<file path="src/rtl/imem_loader_pkg.sv">
// imem_loader_pkg: shared constants and types for the instruction-memory loader.
// Latency: n/a (package only).
// Backpressure: n/a (package only).
// Contents: FSM state encoding, HALT word default, bytes-per-word helper.
package imem_loader_pkg;

    localparam logic [1:0] IDLE  = 2'd0;
    localparam logic [1:0] RECV  = 2'd1;
    localparam logic [1:0] WRITE = 2'd2;
    localparam logic [1:0] DONE  = 2'd3;

    typedef enum logic [1:0] {
        ST_IDLE  = IDLE,
        ST_RECV  = RECV,
        ST_WRITE = WRITE,
        ST_DONE  = DONE
    } state_t;

    localparam int          NB_WIDTH_DEF      = 32;
    localparam int          NB_BYTE_DEF       = 8;
    localparam logic [31:0] HALT_WORD_DEFAULT = 32'hFFFF_FFFF;

    function automatic int bytes_per_word(input int nb_width, input int nb_byte);
        return nb_width / nb_byte;
    endfunction

    localparam int BYTES_PER_WORD = bytes_per_word(NB_WIDTH_DEF, NB_BYTE_DEF);

endpackage

</file>
<file path="src/rtl/imem_loader_byte_assembler.sv">
// byte_assembler: packs a byte stream into words, first byte lands in the MSBs.
// Latency: word register updates on the shift edge; word_ready is combinational with the last shift.
// Backpressure: none of its own; the caller only asserts shift_en on an accepted byte.
// Ports: clk/reset (sync, active-high), clear (restart a word), shift_en + byte_in (accepted byte),
//        word (assembled word), word_ready (this shift completes a word).
module byte_assembler
    import imem_loader_pkg::*;
#(
    parameter int NB_WIDTH = 32,
    parameter int NB_BYTE  = 8
) (
    input  logic                clk,
    input  logic                reset,
    input  logic                clear,
    input  logic                shift_en,
    input  logic [NB_BYTE-1:0]  byte_in,
    output logic [NB_WIDTH-1:0] word,
    output logic                word_ready
);

    localparam int         BPW      = bytes_per_word(NB_WIDTH, NB_BYTE);
    localparam logic [1:0] LAST_IDX = 2'(BPW - 1);

    logic [1:0] byte_idx;

    always_ff @(posedge clk) begin
        if (reset || clear) begin
            word     <= '0;
            byte_idx <= '0;
        end else if (shift_en) begin
            word     <= {word[NB_WIDTH-NB_BYTE-1:0], byte_in};
            byte_idx <= (byte_idx == LAST_IDX) ? 2'd0 : byte_idx + 2'd1;
        end
    end

    // Asserted in the same cycle as the handshake of the last byte, so the
    // controller can enter its write state on the following edge.
    assign word_ready = shift_en && (byte_idx == LAST_IDX);

endmodule

</file>
<file path="src/rtl/imem_loader.sv">
// imem_loader: loads a program from a UART byte stream into instruction memory and muxes the port.
// Latency: memory write one cycle after the 4th byte handshake; sustained 4 bytes per 5 cycles.
// Backpressure: o_rx_ready only in RECV; deasserted during the write cycle and outside a load.
// Ports: i_clk/i_reset (sync, active-high); i_start; i_rx_data/i_rx_valid/o_rx_ready byte stream;
//        i_pc/i_pc_read_enable fetch request; o_mem_* memory port; o_busy, o_load_done, o_overflow,
//        o_word_count, o_checksum status. Option macro: IMEM_LOADER_CHECKSUM_EN builds the XOR checksum.
module imem_loader
    import imem_loader_pkg::*;
#(
    parameter int                  PC_WIDTH  = 9,
    parameter int                  NB_WIDTH  = 32,
    parameter int                  NB_BYTE   = 8,
    parameter logic [NB_WIDTH-1:0] HALT_WORD = NB_WIDTH'(HALT_WORD_DEFAULT)
) (
    input  logic                i_clk,
    input  logic                i_reset,
    input  logic                i_start,
    input  logic [NB_BYTE-1:0]  i_rx_data,
    input  logic                i_rx_valid,
    output logic                o_rx_ready,
    input  logic [PC_WIDTH-1:0] i_pc,
    input  logic                i_pc_read_enable,
    output logic [PC_WIDTH-1:0] o_mem_address,
    output logic [NB_WIDTH-1:0] o_mem_write_data,
    output logic                o_mem_write_enable,
    output logic                o_mem_read_enable,
    output logic                o_busy,
    output logic                o_load_done,
    output logic                o_overflow,
    output logic [PC_WIDTH:0]   o_word_count,
    output logic [NB_BYTE-1:0]  o_checksum
);

    // word_count value meaning "every address has been written"
    localparam logic [PC_WIDTH:0] FULL_COUNT = {1'b1, {PC_WIDTH{1'b0}}};
    localparam logic [PC_WIDTH:0] ONE        = {{PC_WIDTH{1'b0}}, 1'b1};

    state_t                state;
    state_t                state_next;
    logic [PC_WIDTH:0]     word_count;
    logic [PC_WIDTH:0]     word_count_inc;
    logic                  overflow;
    logic                  set_overflow;
    logic                  accept;
    logic                  start_load;
    logic                  word_ready;
    logic [NB_WIDTH-1:0]   word;

    // Handshake qualified by registered state only; i_rx_valid never reaches the port mux.
    assign accept         = (state == ST_RECV) && i_rx_valid;
    assign start_load     = i_start && ((state == ST_IDLE) || (state == ST_DONE));
    assign word_count_inc = word_count + ONE;

    byte_assembler #(
        .NB_WIDTH (NB_WIDTH),
        .NB_BYTE  (NB_BYTE)
    ) u_byte_assembler (
        .clk        (i_clk),
        .reset      (i_reset),
        .clear      (start_load),
        .shift_en   (accept),
        .byte_in    (i_rx_data),
        .word       (word),
        .word_ready (word_ready)
    );

    always_ff @(posedge i_clk) begin
        if (i_reset) begin
            state <= ST_IDLE;
        end else begin
            state <= state_next;
        end
    end

    always_comb begin
        state_next         = state;
        o_rx_ready         = 1'b0;
        o_mem_write_enable = 1'b0;
        o_mem_read_enable  = 1'b0;
        o_busy             = 1'b0;
        o_mem_address      = i_pc;
        set_overflow       = 1'b0;
        case (state)
            ST_IDLE: begin
                o_mem_read_enable = i_pc_read_enable;
                if (i_start) state_next = ST_RECV;
            end
            ST_RECV: begin
                o_rx_ready    = 1'b1;
                o_busy        = 1'b1;
                o_mem_address = word_count[PC_WIDTH-1:0];
                if (word_ready) state_next = ST_WRITE;
            end
            ST_WRITE: begin
                o_busy             = 1'b1;
                o_mem_write_enable = 1'b1;
                o_mem_address      = word_count[PC_WIDTH-1:0];
                // HALT wins when it also happens to fill the last address:
                // the program ended cleanly, so no overflow is flagged.
                if (word == HALT_WORD) begin
                    state_next = ST_DONE;
                end else if (word_count_inc == FULL_COUNT) begin
                    state_next   = ST_DONE;
                    set_overflow = 1'b1;
                end else begin
                    state_next = ST_RECV;
                end
            end
            ST_DONE: begin
                o_mem_read_enable = i_pc_read_enable;
                if (i_start) state_next = ST_RECV;
            end
            default: begin
                state_next = ST_IDLE;
            end
        endcase
    end

    always_ff @(posedge i_clk) begin
        if (i_reset || start_load) begin
            word_count <= '0;
            overflow   <= 1'b0;
        end else if (state == ST_WRITE) begin
            word_count <= word_count_inc;
            if (set_overflow) overflow <= 1'b1;
        end
    end

`ifdef IMEM_LOADER_CHECKSUM_EN
    logic [NB_BYTE-1:0] checksum;

    always_ff @(posedge i_clk) begin
        if (i_reset || start_load) begin
            checksum <= '0;
        end else if (accept) begin
            checksum <= checksum ^ i_rx_data;
        end
    end

    assign o_checksum = checksum;
`else
    assign o_checksum = '0;
`endif

    assign o_mem_write_data = word;
    assign o_load_done      = (state == ST_DONE);
    assign o_overflow       = overflow;
    assign o_word_count     = word_count;

endmodule

</file>
<file path="config.mk">
export PLATFORM = asap7
export DESIGN_NAME = imem_loader
export DESIGN_NICKNAME = d
export VERILOG_FILES = /design/src/rtl/imem_loader_pkg.sv /design/src/rtl/imem_loader_byte_assembler.sv /design/src/rtl/imem_loader.sv
export SDC_FILE = /design/constraint.sdc
export NUM_CORES = 1
export LEC_CHECK = 0
export BUFFER_PORTS_ARGS = -buffer_cell BUFx2_ASAP7_75t_R
export CORE_MARGIN = 1.2
export CORE_UTILIZATION = 45
export CORNER = TC
export CTS_CLUSTER_SIZE = 10
export DETAILED_ROUTE_END_ITERATION = 8
export GPL_ROUTABILITY_DRIVEN = 0
export PLACE_DENSITY = 0.73
export SLEW_MARGIN = 20
export SYNTH_ARGS = -nofsm -noshare
export SYNTH_HDL_FRONTEND = slang
export SYNTH_HIERARCHICAL = 1
export SYNTH_MINIMUM_KEEP_SIZE = 0
export SYNTH_SLANG_ARGS = --single-unit
</file>
<file path="constraint.sdc">
# times in ps, capacitances in fF
create_clock -name i_clk -period 323 [get_ports i_clk]
set_input_delay 32.3 -clock i_clk [delete_from_list [all_inputs] [get_ports i_clk]]
set_output_delay 32.3 -clock i_clk [all_outputs]
set_load 10 [all_outputs]
</file>
# Word level (Yosys, flattened, before mapping)
# Cells that the tools add are included.
totals:
  register_bits: 47
  input_bits: 22
  elab_cells: 39
classes:
  mux: 14
  eq_ne: 8
  add_sub_neg: 2
  n_reduce_logical: 10
op_table:
  columns: ["op", "count"]
  rows:
  - ["$eq A32 B32 Y1 const B", 1]
  - ["$add A10 B1 Y10 const B", 1]
  - ["$eq A10 B10 Y1 const B", 1]
  - ["$mux W2", 5]
  - ["$mux W9", 1]
  - ["$mux W1", 7]
  - ["$eq A2 B2 Y1 const B", 3]
  - ["$pmux W2 S3", 1]
  - ["$ne A2 B1 Y1 const B", 2]
  - ["$reduce_and A2 Y1", 2]
  - ["$reduce_or A2 Y1", 2]
  - ["$logic_and A1 B1 Y1", 3]
  - ["$add A2 B1 Y2 const B", 1]
  - ["$eq A2 B1 Y1 const B", 1]
  - ["$logic_not A2 Y1", 1]
  - ["$logic_or A1 B1 Y1", 2]

# Logic depth before layout (Yosys ltp)
# Gate-level depths: netlist of run 1.
logic_depth:
  depth_word: 6
  depth_mapped: 9
  ltp_nobuf: 7

# By module
# The synthesis of run 1 kept the hierarchy.
by_module_without_submodules:
  columns: ["module", "cells_each", "instances", "area_each_um2"]
  rows:
  - ["byte_assembler", 150, 1, 20.164]
  - ["imem_loader", 114, 1, 12.889]

# Worst setup path before layout of run 1
# OpenSTA, ideal clock, no wires.
synth_path:
  path_kind: "register -> register"
  start: "reg u_byte_assembler.word[6]"
  end: "reg state[1]"
  arrival_time_ps: 260.5
  setup_ps: 20.1
  slack_ps: 42.4
  required_ps: 302.9
  stages_incl_launch_ff: 6
  period_less_slack_ps: 280.6
  path_cell_list: "DFFHQNx1 INVx1 AND4x1 AND5x1 AND4x1 OA211x2"
synth_between:
  elab_chain_len: 3
synth_rtl:
  columns: ["item", "line", "source"]
  rows:
  - ["start: declaration", "imem_loader_byte_assembler.sv:17", "output logic [NB_WIDTH-1:0] word,"]
  - ["start signal: assignment", "imem_loader_byte_assembler.sv:31", "word <= {word[NB_WIDTH-NB_BYTE-1:0], byte_in};"]
  - ["$eq A32 B32 Y1", "imem_loader.sv:100", "if (word == HALT_WORD) begin"]
  - ["$mux W2", "imem_loader.sv:100", null]
  - ["$pmux W2 S3", "imem_loader.sv:83", "case (state)"]
  - ["end signal: assignment", "imem_loader.sv:71", "state <= state_next;"]
  - ["end: declaration", "imem_loader.sv:38", "state_t state;"]
# Every way passes these cells.
# A chain may end at the register's enable or synchronous reset.

# Worst setup path in the final report of run 1
layout_path:
  start: "reg state[1]"
  end: "out o_mem_address[1]"
layout_between:
  elab_chain_len: 3
layout_rtl:
  columns: ["item", "line", "source"]
  rows:
  - ["$eq A2 B1 Y1 / $eq A2 B2 Y1 (equally long branches)", "imem_loader.sv:83", null]
  - ["$reduce_or A2 Y1 (no line) *", null, null]
  - ["$mux W9 *", "imem_loader.sv:83", null]
  - ["end: declaration", "imem_loader.sv:23", "output logic [PC_WIDTH-1:0] o_mem_address,"]
# Every way passes the cells marked *; elsewhere a longest branch is shown, timed or not.

==> results.json, run 1 <==
{
  "hpwl_microns": 491,
  "fin_crit_ps": 309,
  "start_util": 0.466,
  "drt_wl_total_microns": 643,
  "numClockSinks": 47,
  "htreeDepth": 2,
  "hp-class": "in -> reg",
  "top_usage_layer": "M2",
  "rsz0062_at_grt": "false",
  "setup_viol": 0,
  "post_synth_num_cell_types": 31,
  "ys_ff_latch": 47,
  "grt_max_degree": 51,
  "port_buffers": 78,
  "diodes": 0,
  "fin_skew_ps": 6.06,
  "p_leak_nw": 39.6,
  "ant_nets": 0,
  "grt_usage": 0.0646,
  "synthCells": 264,
  "ys_warn_count": 33,
  "final.setup.tns_ps": 0,
  "cts_tree": "done",
  "grt_pass1_vias": 2316,
  "finalHoldViolations": 0,
  "synthesis.area_sq_um": 33.1,
  "placed_cell_area_sq_um": 39.0,
  "m3_usage": 0.122,
  "crit_type": "reg -> out",
  "num_rows": 31,
  "p_per_area_nw_per_um2": 10100,
  "max_freq_mhz": 3240,
  "die_h_microns": 11.0,
  "peakVddDrop_uv": 2680,
  "grt_pass1_wl_microns": 1030,
  "period_share": 0.955,
  "ys_seq_area_frac": 0.415,
  "clockRootBuffer": "BUFx2",
  "drt_pass1_iterations": 4,
  "worst_slew_pin_slew_ps": 89.9,
  "max_stage_delay_ps": 82,
  "dp_slack_ps": 31.6,
  "num_vias": 2438,
  "final_cell_area_sq_um": 41.4,
  "mostFrequentLayoutCell": "BUFx2",
  "syn_area_per_cell_sq_um": 0.125,
  "status": "completed",
  "critPathMaxFanout": 10,
  "max_slew_margin": 0.719,
  "die-area_sq_um": 120,
  "start_kind": "flip-flop",
  "syn_to_final_growth_pct": 25.2,
  "io_pins": 87,
  "grtUsagem2": 0.133,
  "cts_buffer_depth": 2,
  "worst_slack_ps": 14.5,
  "insertion_delay_ps": 58,
  "core-area_sq_um": 71.0,
  "worstPathCellList": "XNOR2x1, INVx2, AO21x1, BUFx2",
  "die_w_microns": 11.0,
  "numCtsBuffers": 5,
  "slew_violations": 0,
  "avgViaCountPerCell": 5.90,
  "end_kind": "output pin",
  "layout_common_cells": "BUFx2 (92), INVx1 (49), DFFHQNx1 (45)",
  "drc": 0,
  "drt_first_iter_violations": 70,
  "maxCapViolCount": 0,
  "crit_required_ps": 291,
  "cpMaxStageDelayCell": "DFFHQNx2",
  "critPathArrivalTime_ps": 276,
  "final_nets": 372,
  "grt_use_m4": 0.0247,
  "grt_overflow": 0,
  "clk_pin_slew_ps": 43,
  "drive_gt1_frac": 0.464,
  "wire_per_inst_microns": 1.56
}
==> area by class of cell <==
type | instances | area, sq um
fill | 388 | 29.6
multi-input combinational | 144 | 14.8
sequential | 47 | 13.7
timing repair buffer | 92 | 6.84
inverter | 52 | 2.45
tap | 62 | 1.81
clock buffer | 8 | 1.44
tie | 8 | 0.350
==> Yosys cell counts <==
cell,count,area share
NOR2x1,3,0.0079
AND5x1,4,0.014
XNOR2x2,1,0.0049
AOI21x1,2,0.0071
NAND2x1,36,0.095
AND4x1,5,0.015
OR4x1,3,0.0093
AND2x2,14,0.037
BUFx12f,3,0.024
AO21x1,11,0.029
INVx1,49,0.065
TIELOx1,1,0.0013
AND2x4,1,0.0044
OR3x2,1,0.0031
NOR2x2,1,0.0044
OAI21x1,5,0.018
OR2x4,1,0.0035
OA21x2,3,0.0093
OR3x1,5,0.013
OA211x2,35,0.12
OR2x2,1,0.0026
AND3x1,6,0.016
OAI22x1,1,0.0044
BUFx2,15,0.033
XNOR2x1,3,0.016
BUFx3,1,0.0026
DFFHQNx1,47,0.41
INVx2,2,0.0035
INVx11,1,0.0057
BUFx6f,2,0.0088
OR5x1,1,0.0035
==> registers in the layout (all words and copies together), names as in the netlist <==
register / count
u_byte_assembler/word: 32
o_word_count: 10
o_overflow: 1
state: 2
u_byte_assembler/byte_idx: 2
==> power by group <==
group | switching, mW | internal (mW)
Sequential | 0.00379 | 0.178
Combinational | 0.0608 | 0.0280
Clock | 0.0575 | 0.0899
Total | 0.122 | 0.296
==> logic make-up after synthesis <==
logic type | Yosys count | synth area share
AO/OA/AOI/OAI | 57 | 0.191
XOR/XNOR | 4 | 0.0207
buffers and inverters | 73 | 0.142
flip-flops | 47 | 0.415
other | 1 | 0.00132
AND/OR/NAND/NOR | 82 | 0.230
==> critical path: cells and delay by family (launching register included) <==
family          cells  cell delay, ps
flops               1              82
buf+inv             2              67
compound gates      1              25
xor+xnor            1              42
==> repair_timing <==
item	CTS	global route
setup endpoints to repair	10	9
hold endpoints to repair	9	0
pin swaps	1	0
setup buffers	1	0
gates resized for setup	1	1
hold buffers	9	0
gates cloned	1	0
==> layer usage <==
metal | wire [microns] | part of all wire | vias to the layer above
M7 | 0 | 0 | -
M6 | 0 | 0 | 0
M5 | 52 | 0.081 | 0
M4 | 55 | 0.086 | 60
M3 | 295 | 0.46 | 155
M2 | 239 | 0.37 | 1210
M1 | - | - | 1013
==> final timing paths <==
check                                                  to  slack (ps)             from  depth (start not counted)
worst max register to register  u_byte_assembler/word[12]          26         state[0]                          5
worst min register to register            o_word_count[9]          52  o_word_count[9]                          1
worst min-delay path                             state[0]           5          i_reset                          3
worst max-delay path                     o_mem_address[1]          14         state[1]                          4
==> stage by stage <==
step | utilization | hold slack (ps) | instances | power [mW]
6_report | 0.583 | 4.59 | 413 | 0.418
5_1_grt | 0.583 | 2.69 | 413 | 0.427
4_1_cts | 0.583 | 3.50 | 413 | 0.420
3_5_place_dp | 0.550 | 52.5 | 394 | 0.276
3_3_place_gp | 0.550 | 52.0 | 394 | 0.276
2_1_floorplan | - | 29.5 | 271 | 0.265
Power figures use the tool's default switching activity.
==> inputs of run 2 (changes only) <==
--- a/config.mk
+++ b/config.mk
@@ -9,6 +9,7 @@
 export CORE_MARGIN = 1.2
 export CORE_UTILIZATION = 45
 export CORNER = TC
+export CTS_CLUSTER_DIAMETER = 20
 export CTS_CLUSTER_SIZE = 10
 export DETAILED_ROUTE_END_ITERATION = 8
 export GPL_ROUTABILITY_DRIVEN = 0
==> constraint.sdc (replaced) <==
# times in ps, capacitances in fF
create_clock -name i_clk -period 360 [get_ports i_clk]
set_input_delay 36 -clock i_clk [delete_from_list [all_inputs] [get_ports i_clk]]
set_output_delay 36 -clock i_clk [all_outputs]
set_load 10 [all_outputs]
==> run 2 against run 1 <==
  * Worst hold slack worse by 0.57 ps
  * Wire length fell by 3.1%
  * Core utilization is 2.3 points lower
  * Register-to-register slack better by 34 ps
  * Clock power down 45%
==> results.json, run 2 (same netlist as run 1, synthesis figures left out) <==
{
  "fin_crit_ps": 339,
  "mostFrequentLayoutCell": "BUFx2",
  "cts_buffer_depth": 2,
  "start_util": 0.466,
  "worst_slew_pin_slew_ps": 97.8,
  "setup_viol": 0,
  "drc": 0,
  "placed_cell_area_sq_um": 38.9,
  "critPathArrivalTime_ps": 303,
  "numClockSinks": 47,
  "die_w_microns": 11.0,
  "port_buffers": 78,
  "status": "completed",
  "layout_common_cells": "BUFx2 (84), INVx1 (49), DFFHQNx1 (46)",
  "avgViaCountPerCell": 5.97,
  "rsz0062_at_grt": "false",
  "cts_tree": "done",
  "max_slew_margin": 0.694,
  "start_kind": "flip-flop",
  "htreeDepth": 2,
  "critPathMaxFanout": 12,
  "num_rows": 31,
  "routed.top_layer": "M5",
  "die-area_sq_um": 120,
  "clockRootBuffer": "BUFx2",
  "num_vias": 2399,
  "peakVddDrop_uv": 2480,
  "crit_type": "reg -> out",
  "largest_register_ff_count": 32,
  "max_stage_delay_ps": 91,
  "drt_wl_total_microns": 623,
  "period_share": 0.942,
  "syn_to_final_growth_pct": 20.3,
  "fin_cells": 402,
  "core-area_sq_um": 71.0,
  "diodes": 0,
  "r2r-end": "u_byte_assembler/word[11]",
  "cpMaxStageDelayCell": "DFFHQNx2",
  "min_delay_worst_endpoint": "u_byte_assembler/word[2]",
  "slew_violations": 0,
  "grt_overflow": 0,
  "clk_pin_slew_ps": 42,
  "p_leak_nw": 37.3,
  "regMostFlops": "u_byte_assembler/word",
  "grt_pass1_wl_microns": 1020,
  "final_cell_area_sq_um": 39.8,
  "grt_usage": 0.0640,
  "wl_m3_microns": 275,
  "placed_cells": 393,
  "fin_skew_ps": 5.84,
  "p_per_area_nw_per_um2": 8090,
  "wire_per_inst_microns": 1.55,
  "path_buf_inv": 3,
  "maxCapViolCount": 0,
  "path_delay_family": "buffers and inverters",
  "hp-class": "in -> reg",
  "wl_m4_microns": 61,
  "hpwl_microns": 498,
  "insertion_delay_ps": 56,
  "worstPathCellList": "XNOR2x1, BUFx3, INVx2, AO21x1, BUFx2",
  "end_kind": "output pin",
  "drt_first_iter_violations": 51,
  "reg2reg_depth": 4,
  "grt_max_degree": 51,
  "dp_slack_ps": 59.6,
  "grt_pass1_vias": 2280,
  "ant_nets": 0,
  "regToRegSetupSlack_ps": 60,
  "min-delay-start": "i_rx_data[2]",
  "drt_pass1_iterations": 4,
  "max_freq_mhz": 2950,
  "finalHoldViolations": 0,
  "crit_required_ps": 324,
  "io_pins": 87,
  "final_nets": 361,
  "numCtsBuffers": 5,
  "hold_depth": 2,
  "wl_m2_microns": 234,
  "rr_startpoint": "state[0]",
  "die_h_microns": 11.0,
  "worst_slack_ps": 20.8,
  "final.setup.tns_ps": 0,
  "drive_gt1_frac": 0.447
}
## run 2: cell count changes in the layout (fill, tap and decap cells not counted)
| cell | delta |
|---|---|
| BUFx3 | -2 |
| BUFx2 | -8 |
| DFFHQNx2 | -1 |
| DFFHQNx1 | +1 |
| INVx3 | +1 |
| BUFx24 | -2 |
| BUFx4f | +1 |
| XNOR2x1 | -1 |
## run 2: timing repair
action / in CTS / in global routing
gates resized for setup: 0 / 1
setup buffers: 0 / 0
setup endpoints to repair: 0 / 3
hold buffers: 1 / 0
hold endpoints to repair: 1 / 0
## run 2: worst max path at each step
stage | start | endpoint | slack (ps) | depth (start not counted)
after floorplan | u_byte_assembler/word[6] | state[1] | 79 | 5
after detailed placement | state[0] | state[1] | 60 | 7
after global routing | state[1] | o_mem_address[1] | 9 | 5
final | state[1] | o_mem_address[8] | 21 | 5
after global placement | state[0] | state[1] | 63 | 7
after CTS | state[1] | o_mem_address[1] | 12 | 5
## run 2: through the flow
step                      hold WS, ps   util  total power [mW]
after floorplan                  33.2      -             0.238
after global placement           52.2  0.548             0.247
after detailed placement         52.1  0.548             0.248
after CTS                        2.39  0.560             0.323
after global routing            0.690  0.560             0.329
final                            4.02  0.560             0.322
## run 2: area by class of cell
cell class              instances  area, sq um
multi-input cells             143         14.6
clock inverters                 1       0.0729
tie cells                       8        0.350
fillers                       412         31.2
clock buffers                   7        0.685
repair buffers                 82         6.08
well taps                      62         1.81
inverters                      52         2.45
flip-flops and latches         47         13.7
## run 2: where the power goes
group | internal [mW] | total (mW) | switching [mW] | leakage, nW
logic | 0.0234 | 0.0771 | 0.0536 | 26.0
registers | 0.160 | 0.163 | 0.00368 | 10.4
clock network | 0.0320 | 0.0811 | 0.0491 | 0.861
total | 0.215 | 0.322 | 0.106 | 37.3
## run 2: per-layer routing
metal,global-route usage,vias up
M7,0,-
M6,0,0
M5,0.0344,0
M4,0.0283,58
M3,0.118,167
M2,0.134,1182
M1,-,992
==> inputs of run 3 (changes only) <==
--- a/config.mk
+++ b/config.mk
@@ -5,6 +5,7 @@
 export SDC_FILE = /design/constraint.sdc
 export NUM_CORES = 1
 export LEC_CHECK = 0
+export ABC_AREA = 1
 export BUFFER_PORTS_ARGS = -buffer_cell BUFx2_ASAP7_75t_R
 export CORE_MARGIN = 1.2
 export CORE_UTILIZATION = 45
@@ -13,7 +14,7 @@
 export CTS_CLUSTER_SIZE = 10
 export DETAILED_ROUTE_END_ITERATION = 8
 export GPL_ROUTABILITY_DRIVEN = 0
-export PLACE_DENSITY = 0.73
+export PLACE_DENSITY = 0.71
 export SLEW_MARGIN = 20
 export SYNTH_ARGS = -nofsm -noshare
 export SYNTH_HDL_FRONTEND = slang
==> run 3 against run 2 <==
  * Worst hold slack gained 4.2 ps
  * Wire length grew 7.7%
  * First-iteration DRC count shrank 61%
  * Clock skew shrank 0.56 ps
  * Sequential share of layout area shrank 4.1 points
  * Non-clock buffer count grew 2
  * Combinational power grew 24%
  * Highest routed layer unchanged
==> results.json, run 3 <==
{
  "hpwl_microns": 528,
  "regMostFlops": "u_byte_assembler/word",
  "reg2reg_depth": 9,
  "mostFrequentLayoutCell": "BUFx2",
  "layout_common_cells": "BUFx2 (84), NAND2x1 (79), INVx1 (50)",
  "synthCells": 330,
  "syn_area_per_cell_sq_um": 0.116,
  "cpMaxStageDelayCell": "DFFHQNx2",
  "regArea_sq_um": 13.7,
  "regToRegSetupSlack_ps": 63,
  "largest_register_ff_count": 32,
  "grt_pass1_wl_microns": 1090,
  "ys_top_cells_by_count": "NAND2x1 (79), INVx1 (50), DFFHQNx1 (47)",
  "start_kind": "flip-flop",
  "worst_slew_pin_slew_ps": 90.0,
  "num_vias": 2571,
  "p_leak_nw": 40.9,
  "peakVddDrop_uv": 2620,
  "placed_cell_area_sq_um": 44.1,
  "die_w_microns": 11.6,
  "multiInputGateArea_sq_um": 19.6,
  "fin_crit_ps": 344,
  "ant_nets": 0,
  "whs_ps": 8.17,
  "worst_slack_ps": 15.6,
  "maxCapViolCount": 0,
  "cts_buffer_depth": 2,
  "ys_warn_count": 33,
  "grt_overflow": 0,
  "htreeDepth": 2,
  "end_kind": "output pin",
  "final_cell_area_sq_um": 45.2,
  "drt_first_iter_violations": 20,
  "cts_tree": "done",
  "rsz0062_at_grt": "false",
  "core-area_sq_um": 81.3,
  "die_h_microns": 11.6,
  "synth_ff_type": "DFFHQNx1",
  "ys_async_sr_fraction": 0,
  "path_buf_inv": 2,
  "wire_per_inst_microns": 1.41,
  "period_share": 0.957,
  "synth_area_leaders": "DFFHQNx1 (36%), NAND2x1 (18%), NOR2x1 (9.1%)",
  "drc": 0,
  "grt_max_degree": 35,
  "post_synth_num_cell_types": 27,
  "status": "completed",
  "synth_most_common_cell": "NAND2x1",
  "r2r-end": "state[1]",
  "synthesis.area_sq_um": 38.2,
  "hp-class": "in -> reg",
  "numCtsBuffers": 5,
  "fin_skew_ps": 5.28,
  "synth_top_area_share": 0.358,
  "start_util": 0.470,
  "die-area_sq_um": 135,
  "max_freq_mhz": 2900,
  "grt_usage": 0.0610,
  "fin_cells": 475,
  "avgViaCountPerCell": 5.41,
  "final_nets": 430,
  "nFillCells": 480,
  "insertion_delay_ps": 55,
  "placed_cells": 464,
  "setup_viol": 0,
  "clockRootBuffer": "BUFx2",
  "cp_common_cell": "NOR2x2",
  "syn_to_final_growth_pct": 18.1,
  "critPathArrivalTime_ps": 308,
  "crit_required_ps": 324,
  "num_rows": 33,
  "p_per_area_nw_per_um2": 7600,
  "crit_type": "reg -> out",
  "finalHoldViolations": 0,
  "dp_slack_ps": 41.0,
  "drt_wl_total_microns": 671,
  "min_delay_worst_endpoint": "state[1]",
  "io_pins": 87,
  "max_stage_delay_ps": 90,
  "numClockSinks": 47,
  "clk_pin_slew_ps": 40,
  "drt_pass1_iterations": 4,
  "min-delay-start": "i_start",
  "diodes": 0,
  "ys_seq_area_frac": 0.358,
  "ys_ff_latch": 47,
  "path_delay_family": "flip-flops",
  "grt_pass1_vias": 2490,
  "rr_startpoint": "state[0]",
  "hold_depth": 3,
  "port_buffers": 78,
  "drive_gt1_frac": 0.384,
  "max_slew_margin": 0.719,
  "slew_violations": 0,
  "synth_top_area_cell": "DFFHQNx1",
  "worstPathCellList": "INVx4, NOR2x2, NOR2x2, NOR2x1, AO21x1, BUFx2",
  "critPathMaxFanout": 11,
  "final.setup.tns_ps": 0
}
## run 3: changes by cell type after synthesis, sizes merged, moves of 2 or more
cell   change
AND4       -5
AND3      +24
NAND2     +45
OR4        -2
AND5       -4
XNOR2      -4
OA21       +9
NOR2      +41
INV        +2
OA211     -33
OR3        -5
## run 3: layout make-up
class,count,share of cell area
clock buffers,7,0.0152
multi-input cells,208,0.433
well taps,66,0.0426
tie cells,8,0.00775
flip-flops and latches,47,0.304
inverters,54,0.0568
clock inverters,1,0.00161
repair buffers,84,0.139
## run 3: how the worst max path moves through the flow
stage               depth (start not counted)     start                        to
floorplan                                   6  state[1]          o_mem_address[5]
global placement                            7  state[0]  u_byte_assembler/word[9]
CTS                                         5  state[1]          o_mem_address[7]
detailed placement                          7  state[0]  u_byte_assembler/word[9]
finish                                      6  state[0]          o_mem_address[0]
global route                                6  state[0]          o_mem_address[6]
## run 3: stage by stage
step / utilization / power, mW
3_5_place_dp: 0.542 / 0.269
4_1_cts: 0.553 / 0.345
3_3_place_gp: 0.542 / 0.268
2_1_floorplan: - / 0.260
5_1_grt: 0.555 / 0.352
6_report: 0.555 / 0.343
## run 3: cells by family after synthesis
logic type      synth area share
simple gates               0.421
buf+inv                    0.133
flops                      0.358
compound gates            0.0869
other cells              0.00114
## run 3: metal layers
metal | up-vias | GRT usage | share of wire | wire length [microns]
M2 | 1272 | 0.129 | 0.41 | 276
M3 | 118 | 0.118 | 0.44 | 293
M5 | 0 | 0.0249 | 0.067 | 45
M1 | 1131 | - | - | -
M7 | - | 0 | 0 | 0
M4 | 50 | 0.0274 | 0.082 | 55
M6 | 0 | 0 | 0 | 0
## run 3: what timing repair did
item	4_1_cts	5_1_grt
setup buffers	0	1
endpoints found under the hold margin	1	0
hold buffers	1	0
gates cloned	1	0
resized for setup	1	2
endpoints found under the setup margin	9	9
## run 3: tightest hold or removal path: cells and delay by family
kind            cells  cell delay [ps]
simple gates        1               19
buf+inv             1               17
compound gates      1               11
## run 3: report_power, final
| group | internal (mW) | switching (mW) |
|---|---|---|
| sequential | 0.161 | 0.00581 |
| combinational | 0.0282 | 0.0677 |
| clock | 0.0320 | 0.0486 |
